===== config.mk =====
export PLATFORM = ihp-sg13g2
export DESIGN_NAME = cp0_flat
export DESIGN_NICKNAME = d
export VERILOG_FILES = /design/src/rtl/cp0_pkg.sv /design/src/rtl/cp0_if.sv /design/src/rtl/cp0.sv /design/src/flat_wrapper.sv
export SDC_FILE = /design/constraint.sdc
export NUM_CORES = 1
export LEC_CHECK = 0
export BUFFER_PORTS_ARGS = -buffer_cell sg13g2_buf_2
export CAP_MARGIN = 10
export CORE_UTILIZATION = 45
export DETAILED_ROUTE_END_ITERATION = 12
export PLACE_DENSITY = 0.76
export SYNTH_ARGS = -nofsm -noshare
export SYNTH_HDL_FRONTEND = slang
export SYNTH_SLANG_ARGS = --single-unit

===== constraint.sdc =====
create_clock -name clk -period 1.2 [get_ports clk]
set_input_delay 0.18 -clock clk [delete_from_list [all_inputs] [get_ports clk]]
set_output_delay 0.18 -clock clk [all_outputs]
set_load 0.005 [all_outputs]

===== src/rtl/cp0_pkg.sv =====
// Shared CP0 definitions: register numbers, handler vector, PRId value,
// exception codes, field widths and the mode (EXL) state encoding.
package cp0_pkg;

  localparam int unsigned XLEN   = 32;
  localparam int unsigned REG_AW = 5;
  localparam int unsigned EXC_W  = 6;
  localparam int unsigned CODE_W = 5;
  localparam int unsigned INT_W  = 6;

  localparam logic [REG_AW-1:0] SR_NUM    = 5'd12;
  localparam logic [REG_AW-1:0] CAUSE_NUM = 5'd13;
  localparam logic [REG_AW-1:0] EPC_NUM   = 5'd14;
  localparam logic [REG_AW-1:0] PRID_NUM  = 5'd15;

  localparam logic [XLEN-1:0] HANDLER_ADDR = 32'h0000_4180;
  localparam logic [XLEN-1:0] PRID_VAL     = 32'h0000_4C01;

  localparam logic [EXC_W-1:0] EXC_INT  = 6'd0;
  localparam logic [EXC_W-1:0] EXC_ADEL = 6'd4;
  localparam logic [EXC_W-1:0] EXC_ADES = 6'd5;
  localparam logic [EXC_W-1:0] EXC_RI   = 6'd10;
  localparam logic [EXC_W-1:0] EXC_OV   = 6'd12;

  // EXL is the state bit: NORMAL = 0, HANDLER = 1
  typedef enum logic {
    MODE_NORMAL  = 1'b0,
    MODE_HANDLER = 1'b1
  } mode_e;

endpackage


===== src/rtl/cp0_if.sv =====
// CP0 pipeline-side bus.
// master (pipeline): drives read/write ports and M-stage status, receives
//   dout, epc_out and req.
// slave (cp0): the reverse.
interface cp0_if;

  logic [cp0_pkg::REG_AW-1:0] a1;
  logic [cp0_pkg::REG_AW-1:0] a2;
  logic [cp0_pkg::XLEN-1:0]   din;
  logic                       we;
  logic [cp0_pkg::XLEN-1:0]   pc_m;
  logic [cp0_pkg::EXC_W-1:0]  exccode_m;
  logic                       bd_m;
  logic                       eret_m;
  logic [cp0_pkg::INT_W-1:0]  hwint;
  logic [cp0_pkg::XLEN-1:0]   dout;
  logic [cp0_pkg::XLEN-1:0]   epc_out;
  logic                       req;

  modport master (
    output a1, a2, din, we, pc_m, exccode_m, bd_m, eret_m, hwint,
    input  dout, epc_out, req
  );

  modport slave (
    input  a1, a2, din, we, pc_m, exccode_m, bd_m, eret_m, hwint,
    output dout, epc_out, req
  );

endinterface


===== src/rtl/cp0.sv =====
// Coprocessor 0: SR / Cause / EPC / PRId, exception and interrupt entry,
// eret return.
// Ports:
//   clk   - clock, all state on the rising edge
//   reset - synchronous active-high reset
//   bus   - cp0_if.slave: mfc0 read (a1 -> dout), mtc0 write (a2/din/we),
//           M-stage pc_m/exccode_m/bd_m/eret_m, hwint lines;
//           outputs dout, epc_out and req (all combinational)
module cp0
  import cp0_pkg::*;
(
  input  logic  clk,
  input  logic  reset,
  cp0_if.slave  bus
);

  mode_e              mode_q, mode_d;
  logic [INT_W-1:0]   im_q, im_d;
  logic               ie_q, ie_d;
  logic               bd_q, bd_d;
  logic [INT_W-1:0]   ip_q, ip_d;
  logic [CODE_W-1:0]  code_q, code_d;
  logic [XLEN-1:0]    epc_q, epc_d;

  logic exl;
  logic int_req;
  logic exc_req;
  logic take;

  // Exception / interrupt request; nothing is taken inside the handler or during reset
  always_comb begin
    exl     = (mode_q == MODE_HANDLER);
    int_req = (|(bus.hwint & im_q)) & ie_q & ~exl;
    exc_req = (bus.exccode_m != '0) & ~exl;
    take    = (int_req | exc_req) & ~reset;
    bus.req = take;
  end

  // Next-state: exception entry beats mtc0 and eret; eret clears EXL after an SR write
  always_comb begin
    mode_d = mode_q;
    im_d   = im_q;
    ie_d   = ie_q;
    bd_d   = bd_q;
    ip_d   = bus.hwint;
    code_d = code_q;
    epc_d  = epc_q;
    if (take) begin
      mode_d = MODE_HANDLER;
      bd_d   = bus.bd_m;
      code_d = int_req ? CODE_W'(0) : bus.exccode_m[CODE_W-1:0];
      epc_d  = bus.bd_m ? (bus.pc_m - XLEN'(4)) : bus.pc_m;
    end else begin
      if (bus.we) begin
        if (bus.a2 == SR_NUM) begin
          im_d   = bus.din[15:10];
          mode_d = bus.din[1] ? MODE_HANDLER : MODE_NORMAL;
          ie_d   = bus.din[0];
        end else if (bus.a2 == EPC_NUM) begin
          epc_d = bus.din;
        end
      end
      if (bus.eret_m) begin
        mode_d = MODE_NORMAL;
      end
    end
  end

  // State registers; IP tracks hwint on every edge, including reset
  always_ff @(posedge clk) begin
    ip_q <= ip_d;
    if (reset) begin
      mode_q <= MODE_NORMAL;
      im_q   <= '0;
      ie_q   <= 1'b0;
      bd_q   <= 1'b0;
      code_q <= '0;
      epc_q  <= '0;
    end else begin
      mode_q <= mode_d;
      im_q   <= im_d;
      ie_q   <= ie_d;
      bd_q   <= bd_d;
      code_q <= code_d;
      epc_q  <= epc_d;
    end
  end

  // Register read mux (no write bypass)
  always_comb begin
    bus.epc_out = epc_q;
    case (bus.a1)
      SR_NUM:    bus.dout = {16'h0000, im_q, 8'h00, exl, ie_q};
      CAUSE_NUM: bus.dout = {bd_q, 15'h0000, ip_q, 3'b000, code_q, 2'b00};
      EPC_NUM:   bus.dout = epc_q;
      PRID_NUM:  bus.dout = PRID_VAL;
      default:   bus.dout = '0;
    endcase
  end

endmodule


===== src/flat_wrapper.sv =====
// flat-port wrapper written by rule: the top's interface ports become plain ports
module cp0_flat import cp0_pkg::*;
  (clk, reset, bus_a1, bus_a2, bus_din, bus_we, bus_pc_m, bus_exccode_m, bus_bd_m, bus_eret_m, bus_hwint, bus_dout, bus_epc_out, bus_req);
  cp0_if bus_i ();
  input  logic clk;
  input  logic reset;
  input wire logic [$bits(bus_i.a1)-1:0] bus_a1;
  input wire logic [$bits(bus_i.a2)-1:0] bus_a2;
  input wire logic [$bits(bus_i.din)-1:0] bus_din;
  input wire logic [$bits(bus_i.we)-1:0] bus_we;
  input wire logic [$bits(bus_i.pc_m)-1:0] bus_pc_m;
  input wire logic [$bits(bus_i.exccode_m)-1:0] bus_exccode_m;
  input wire logic [$bits(bus_i.bd_m)-1:0] bus_bd_m;
  input wire logic [$bits(bus_i.eret_m)-1:0] bus_eret_m;
  input wire logic [$bits(bus_i.hwint)-1:0] bus_hwint;
  output wire logic [$bits(bus_i.dout)-1:0] bus_dout;
  output wire logic [$bits(bus_i.epc_out)-1:0] bus_epc_out;
  output wire logic [$bits(bus_i.req)-1:0] bus_req;
  assign bus_i.a1 = bus_a1;
  assign bus_i.a2 = bus_a2;
  assign bus_i.din = bus_din;
  assign bus_i.we = bus_we;
  assign bus_i.pc_m = bus_pc_m;
  assign bus_i.exccode_m = bus_exccode_m;
  assign bus_i.bd_m = bus_bd_m;
  assign bus_i.eret_m = bus_eret_m;
  assign bus_i.hwint = bus_hwint;
  assign bus_dout = bus_i.dout;
  assign bus_epc_out = bus_i.epc_out;
  assign bus_req = bus_i.req;
  cp0 u_core (.clk(clk), .reset(reset), .bus(bus_i));
endmodule

# After elaboration in Yosys (flattened, before gate mapping)
# Index checks and enable logic that the tools add are counted.
# W data, S select, Z words.
word_totals:
  output_inout_bits: 65
  mem_bits_rw: 0
  rom_bits: 0
  memories: 0
  input_bits: 91
  reg_bits: 52
  latchBits: 0
classes:
  n_eq_ne: 7
  n_shift: 0
  reduce_logical: 9
  div: 0
  bitwise: 9
  order_cmp: 0
  muxes: 12
  n_mul: 0
  addsub: 1
ops:
  columns: ["operator", "count"]
  rows:
  - ["$mux W32", 5]
  - ["$pmux W32 S4", 1]
  - ["$sub A32 B3 Y32 const B", 1]
  - ["$eq A5 B4 Y1 const B", 6]
  - ["$and A6 B6 Y6", 1]
  - ["$reduce_and A3 Y1", 2]
  - ["$reduce_bool A3 Y1", 2]
  - ["$reduce_bool A6 Y1", 1]
  - ["$reduce_or A6 Y1", 1]
  - ["$mux W1", 5]
  - ["$mux W5", 1]
  - ["$and A1 B1 Y1", 4]
  - ["$reduce_bool A2 Y1", 2]
  - ["$not A1 Y1", 3]
  - ["$ne A2 B2 Y1 const B", 1]
  - ["$reduce_and A2 Y1", 1]
  - ["$or A1 B1 Y1", 1]

# Longest topological paths before layout
# Gate-level depths: netlist of run 1.
logic_depth:
  ltp_word: 8
  mapped_depth: 8
  mapped_depth_nobuf: 5

# Worst setup path after synthesis of run 1
# OpenSTA, ideal clock, no wires.
synth_path:
  path_kind: "input port to flip-flop"
  from: "input port bus_pc_m[11]"
  to: "register u_core.epc_q[26] (netlist: u_core.bus.epc_out[26])"
  t_required_ns: 1.071
  stages: 8
  arrival_ns: 1.053
  path_slack_ns: 0.018
  path_buffers: 3
  path_cell_list: "or3_1 -> buf_4 -> or4_1 -> buf_4 -> buf_16 -> nor4_2 -> xnor2_1 -> a21oi_1"
synth_via:
  elab_chain_len: 3
synth_rtl:
  columns: ["item", "line_no", "text"]
  rows:
  - ["start, declared", "flat_wrapper.sv:11", "input wire logic [$bits(bus_i.pc_m)-1:0] bus_pc_m;"]
  - ["$sub A32 B3 Y32", "cp0.sv:52", "epc_d = bus.bd_m ? (bus.pc_m - XLEN'(4)) : bus.pc_m;"]
  - ["$mux W32", "cp0.sv:52", null]
  - ["$mux W32", "cp0.sv:48", "if (take) begin"]
  - ["end signal, assigned", "cp0.sv:85", "epc_q <= epc_d;"]
  - ["end, declared", "cp0.sv:23", "logic [XLEN-1:0] epc_q, epc_d;"]
# No other way between the ends.
# A chain may end at the register's enable or synchronous reset.

# Worst setup path after layout of run 1
layout_path:
  from: "input port bus_a1[4]"
  to: "output port bus_dout[31]"
layout_via:
  elab_chain_len: 2
  word_cells_on_any_way: 5
  classes_between: "4 x eq/ne; 1 x mux"
layout_rtl:
  columns: ["item", "line_no", "text"]
  rows:
  - ["start, declared", "flat_wrapper.sv:7", "input wire logic [$bits(bus_i.a1)-1:0] bus_a1;"]
  - ["$eq A5 B4 Y1", "cp0.sv:92", "case (bus.a1)"]
  - ["$pmux W32 S4 (*)", "cp0.sv:92", null]
  - ["end, declared", "flat_wrapper.sv:16", "output wire logic [$bits(bus_i.dout)-1:0] bus_dout;"]
# Mark *: on every way between the ends. The rest lies on a longest branch, timed or not.

==> results.py, run 1 <==
metrics = {
    "sta": {
        "finalClockSkew_ns": 0.00375,
        "relSlewSlack": 0.891,
        "period_needed_ns": 1.24,
        "drv_slew": 0,
        "drv_fanout": 0,
        "holdWs_ns": 0.0320,
        "setup_viol": 7,
        "fmax_mhz": 806,
        "rsz0062_at_grt": "true",
        "post-route-period-util": 1.03,
        "tightest_slew_ns": 0.274,
        "final-hold-violation-count": 0,
        "fin_ws_ns": -0.0413,
        "fin_setup_tns_ns": -0.0992,
    },
    "synthesis": {
        "synth_flop_cell": "dfrbpq_1",
        "yosysTopAreaCell": "dfrbpq_1",
        "synth_area_leaders": "dfrbpq_1, mux2_1, nor3_1, a21oi_1, nor2_1",
        "synth_top_area_share": 0.399,
        "synth_common_cells": "dfrbpq_1, mux2_1, nor3_1",
        "ys_seq_area_frac": 0.399,
        "ys_warn_count": 1,
        "synth.avg_cell_area_um2": 15.6,
        "syn_inst": 408,
        "synth.distinct_cells": 33,
        "synth.ff_latch_count": 52,
        "syn_area_mm2": 0.00638,
        "yosysMostFrequentCell": "dfrbpq_1",
    },
    "drt": {
        "dr.pass1.iters": 4,
        "dr.first_iter.drc_count": 250,
        "vias_per_cell": 5.37,
        "drc": 0,
        "routed_wl_um": 16500,
        "wl_per_cell_um": 24.1,
        "via_count": 3676,
        "drtAntennaViolNets": 0,
    },
    "global_route": {
        "grt_antenna_before_repair": 0,
        "grt_max_degree": 9,
        "overflow": 0,
        "groute.usage.overall": 0.0899,
        "grt_pass1_vias": 3772,
        "grt_first_pass_wirelength_um": 24300,
    },
    "outcome": {
        "outcome": "finished with violations",
        "violations": "negative setup slack",
    },
    "placement": {
        "dp_hpwl_um": 13400,
        "io_buffers": 155,
        "gp_congestion": 0.586,
        "dp_slack_ns": -0.111,
        "dpl_cell_area_mm2": 0.00850,
    },
    "cts": {
        "cts_buffers": 9,
        "cts_tree": "built",
        "path_clk_slew_ns": 0.05,
        "clk_path_buf_depth": 2,
        "cts.htree.levels": 3,
        "clock-root-buffer": "buf_4",
        "clock_sinks": 52,
        "clock_latency_ns": 0.24,
    },
    "floorplanning": {
        "die_w_um": 154,
        "die_area_mm2": 0.0237,
        "row_count": 31,
        "core-area_mm2": 0.0139,
        "die_h_um": 154,
        "ios": 156,
        "taps": 0,
        "initial_core_util": 0.459,
    },
    "power_and_ir_drop": {
        "p_sw_frac": 0.193,
        "power_frac_seq": 0.656,
        "clkPwrFrac": 0.177,
        "internal_power_mw": 3.10,
        "power.switching_mw": 0.740,
        "p_per_area_mw_per_mm2": 421,
        "ir_worst_vdd_mv": 8.44,
        "combPwrFrac": 0.167,
        "leakage_nw": 361,
        "total_power_mw": 3.84,
    },
    "critical_path": {
        "r2r-start": "u_core.im_q[3]$_SDFFE_PP0P_",
        "worstPathArrival_ns": 1.06,
        "critPathKind": "input pin to output pin",
        "critPathLaunch": "bus_a1[4]",
        "endpoint_kind": "output pin",
        "crit_path_start_kind": "input pin",
        "cp.required_ns": 1.02,
        "worstPathMaxFanout": 6,
    },
    "cells_and_area": {
        "n_fill_cell": 710,
        "nNetsFinal": 774,
        "final_layout_size_suffix_gt1_frac": 0.343,
        "postLayoutCellArea_mm2": 0.00913,
        "diodes": 0,
        "area_growth_syn_to_layout_pct": 43.0,
    },
    "flow_run": {
        "cap_violations": 0,
    },
    "hold_path": {
        "hold_path.class": "input pin to flop",
        "holdCritStartpoint": "bus_hwint[1]",
    },
}
[path summary, 6_finish.rpt]
path / endpoint / slack, ns / cells past startpoint
max: bus_dout[31] / -0.04 / 10
min: u_core.ip_q[1]$_DFF_P_ / 0.03 / 1
max reg2reg: u_core.ie_q$_SDFFE_PP0P_ / 0.04 / 8
min reg2reg: u_core.im_q[1]$_SDFFE_PP0P_ / 0.33 / 2
[critical path, stage by stage]
cell and delay [ns]:
buf_16 0.05, nand3b_1 0.17, buf_1 0.11, buf_2 0.08, buf_1 0.07, nor3_2 0.09
buf_8 0.11, a22oi_1 0.06, inv_1 0.05, buf_2 0.08
[layer usage]
metal   GRT usage  wire, um
Metal2      0.219      8680
Metal3      0.149      7590
Metal4          0       234
Metal5          0         0
[cells by family (layout without fill, tap and decap cells)]
family	Yosys count	after routing	share of synthesized area
AND/OR/NAND/NOR	171	171	0.261
other	1	52	0.00114
AO/OA/AOI/OAI	79	79	0.120
multiplexers	38	38	0.108
XOR/XNOR	18	18	0.0409
buffers and inverters	49	275	0.0696
flip-flops	52	52	0.399
[placed cells by master, fill, tap and decap left out, types with 3 or more instances in the layout]
master | netlist | routed
buf_2 | 13 | 171
tiehi | 1 | 52
dfrbpq_1 | 52 | 48
buf_1 | 10 | 47
mux2_1 | 38 | 38
nor3_1 | 36 | 33
a21oi_1 | 33 | 30
nor2_1 | 32 | 29
and2_1 | 25 | 25
o21ai_1 | 25 | 25
inv_1 | 18 | 22
buf_4 | 6 | 19
a22oi_1 | 16 | 16
xnor2_1 | 16 | 16
nand2_1 | 16 | 11
nor4_1 | 11 | 11
buf_8 | 1 | 11
nand2b_1 | 9 | 9
nor4_2 | 8 | 8
or2_1 | 7 | 7
nand3_1 | 5 | 5
a21oi_2 | 2 | 5
or4_1 | 5 | 5
nand2_2 | 0 | 5
and3_1 | 5 | 5
nor2b_1 | 4 | 4
nor3_2 | 1 | 4
or3_1 | 4 | 4
buf_16 | 1 | 4
dfrbpq_2 | 0 | 4
nor2_2 | 0 | 3
[power groups by stage]
stage | logic (mW) | registers (mW) | clock network (mW)
finish | 0.641 | 2.52 | 0.679
floorplan | 0.284 | 2.53 | 0
CTS | 0.584 | 2.52 | 0.699
global route | 0.701 | 2.53 | 0.767
detailed placement | 0.576 | 2.55 | 0
global placement | 0.565 | 2.55 | 0
[what timing repair did]
action                                 4_1_cts  5_1_grt
pin swaps                                    0       29
hold buffers                                 0        1
gates resized for setup                      4       52
setup buffers                                5        9
endpoints found under the hold margin        0        1
setup endpoints to repair                   22       62
[registers in the layout, summed over array words and instances (netlist names)]
register,count
u_core.ie_q,1
u_core.exl,1
u_core.bus.epc_out,32
u_core.code_q,5
u_core.im_q,6
u_core.bd_q,1
u_core.ip_q,6
[cell type report]
type	count	area, um^2	share of cell area
clock buffer	9	131	0.0143
clock inverter	4	21.8	0.00239
inverter	18	98.0	0.0107
multi-input combinational	306	3450	0.378
sequential	52	2550	0.280
tie	52	377	0.0413
timing repair buffer	244	2490	0.273
[through the flow]
stage	instances	utilization
floorplan	459	-
global placement	657	0.612
detailed placement	657	0.612
CTS	675	0.627
global route	685	0.657
finish	685	0.657
No activity file was read; power rests on OpenSTA's default activity.
==> inputs of run 2 (changes only) <==
SKIP_LAST_GASP = 1   (was default)
==> run 2 against run 1 <==
Via count grew 0.38%. Worst hold slack improved by 0.0031 ns. Highest routed layer is now Metal5. Critical endpoint unchanged. The flow still finishes with violations (negative setup slack). Critical path depth did not move. Routed wire length is essentially flat. Fmax fell by 0.20%. Die area is the same. Largest power group unchanged.
==> results.py, run 2 (synthesized netlist as in run 1, its figures left out) <==
metrics = {
    "drt": {
        "routed-wl-metal4_um": 256,
        "dr.first_iter.drc_count": 198,
        "wl_metal2_um": 8670,
        "drtAntennaViolNets": 0,
        "wl_per_cell_um": 24.1,
        "via_count": 3690,
        "wl_metal3_um": 7580,
        "vias_per_cell": 5.39,
        "routed_wl_um": 16500,
        "drc": 0,
        "dr.pass1.iters": 4,
    },
    "floorplanning": {
        "ios": 156,
        "core-area_mm2": 0.0139,
        "die_h_um": 154,
        "die_w_um": 154,
        "row_count": 31,
        "initial_core_util": 0.459,
        "taps": 0,
        "die_area_mm2": 0.0237,
    },
    "cts": {
        "path_clk_slew_ns": 0.05,
        "clock_latency_ns": 0.23,
        "clk_path_buf_depth": 2,
        "cts.htree.levels": 3,
        "clock_sinks": 52,
        "cts_buffers": 9,
        "clock-root-buffer": "buf_4",
        "cts_tree": "built",
    },
    "sta": {
        "setup_viol": 6,
        "fin_ws_ns": -0.0438,
        "tightest_slew_ns": 0.274,
        "post-route-period-util": 1.04,
        "final-hold-violation-count": 0,
        "drv_fanout": 0,
        "rsz0062_at_grt": "true",
        "fin_setup_tns_ns": -0.0907,
        "relSlewSlack": 0.891,
        "finalClockSkew_ns": 0.00356,
        "fmax_mhz": 804,
        "drv_slew": 0,
        "period_needed_ns": 1.24,
    },
    "cells_and_area": {
        "layout_commonest_cell": "buf_2",
        "postLayoutCellArea_mm2": 0.00912,
        "largest_reg_flops": 32,
        "final_layout_size_suffix_gt1_frac": 0.339,
        "layout_common_cells": "buf_2, tiehi, buf_1",
        "n_fill_cell": 714,
        "area_growth_syn_to_layout_pct": 42.9,
        "diodes": 0,
        "fin_util": 0.656,
        "nNetsFinal": 774,
    },
    "placement": {
        "dp_slack_ns": -0.111,
        "dp_hpwl_um": 13400,
        "dpl_cell_area_mm2": 0.00850,
        "io_buffers": 155,
        "gp_congestion": 0.586,
    },
    "global_route": {
        "groute.usage.overall": 0.0899,
        "grt_first_pass_wirelength_um": 24300,
        "overflow": 0,
        "grt_max_degree": 9,
        "grt_pass1_vias": 3772,
        "grt_antenna_before_repair": 0,
    },
    "critical_path": {
        "endpoint_kind": "output pin",
        "crit_path_start_kind": "input pin",
        "cp.required_ns": 1.02,
        "worstPathMaxFanout": 6,
        "critPathKind": "input pin to output pin",
        "worstPathArrival_ns": 1.06,
    },
    "flow_run": {
        "cap_violations": 0,
    },
    "outcome": {
        "violations": "negative setup slack",
        "outcome": "finished with violations",
    },
    "power_and_ir_drop": {
        "ir_worst_vdd_mv": 8.46,
        "leakage_nw": 361,
        "p_per_area_mw_per_mm2": 421,
    },
    "hold_path": {
        "hold_path.class": "input pin to flop",
    },
}
-- run 2: cell count changes in the layout (fill, tap and decap cells not counted) --
cell,before,now
buf_2,171,169
a21oi_2,5,4
buf_1,47,49
a21oi_1,30,31
-- run 2: worst paths after layout --
path / from / end / cells after the start / slack, ns
max: bus_a1[4] / bus_dout[31] / 10 / -0.04
min: bus_hwint[1] / u_core.ip_q[1]$_DFF_P_ / 1 / 0.04
max reg2reg: u_core.im_q[3]$_SDFFE_PP0P_ / u_core.ie_q$_SDFFE_PP0P_ / 8 / 0.04
min reg2reg: u_core.im_q[0]$_SDFFE_PP0P_ / u_core.im_q[0]$_SDFFE_PP0P_ / 2 / 0.32
-- run 2: per-stage QoR --
step / hold WS, ns / std cells / total power [mW]
after detailed placement: 0.278 / 657 / 3.13
after CTS: 0.0217 / 675 / 3.80
final: 0.0351 / 685 / 3.84
after floorplan: 0.212 / 459 / 2.82
after global routing: 0.00461 / 685 / 4.00
after global placement: 0.277 / 657 / 3.11
-- run 2: timing repair --
| action | 4_1_cts | 5_1_grt |
|---|---|---|
| pin swaps | 0 | 28 |
| gates resized for setup | 4 | 49 |
| setup buffers | 5 | 9 |
| hold endpoints to repair | 0 | 1 |
| endpoints found under the setup margin | 22 | 62 |
| hold buffers | 0 | 1 |
-- run 2: worst max-delay path, cell delays in order --
cell,delay [ns]
buf_16,0.05
nand3b_1,0.17
buf_1,0.11
buf_2,0.08
buf_1,0.07
nor3_2,0.09
buf_8,0.11
a22oi_1,0.07
inv_1,0.05
buf_2,0.08
-- run 2: cell type report --
class / count / area [um^2] / share of cell area
multi-input combinational: 306 / 3450 / 0.378
tie: 52 / 377 / 0.0414
timing repair buffer: 244 / 2490 / 0.273
clock inverter: 4 / 21.8 / 0.00239
clock buffer: 9 / 131 / 0.0143
sequential: 52 / 2550 / 0.280
inverter: 18 / 98.0 / 0.0107
-- run 2: per-layer routing --
layer | GRT usage | vias up | share of wire
Metal1 | - | 1975 | -
Metal2 | 0.219 | 1643 | 0.52
Metal3 | 0.149 | 68 | 0.46
Metal4 | 0 | 4 | 0.015
Metal5 | 0 | - | 0.00097
-- run 2: power breakdown --
group	switching [mW]	internal, mW
clock network	0.391	0.287
logic	0.292	0.349
registers	0.0569	2.46
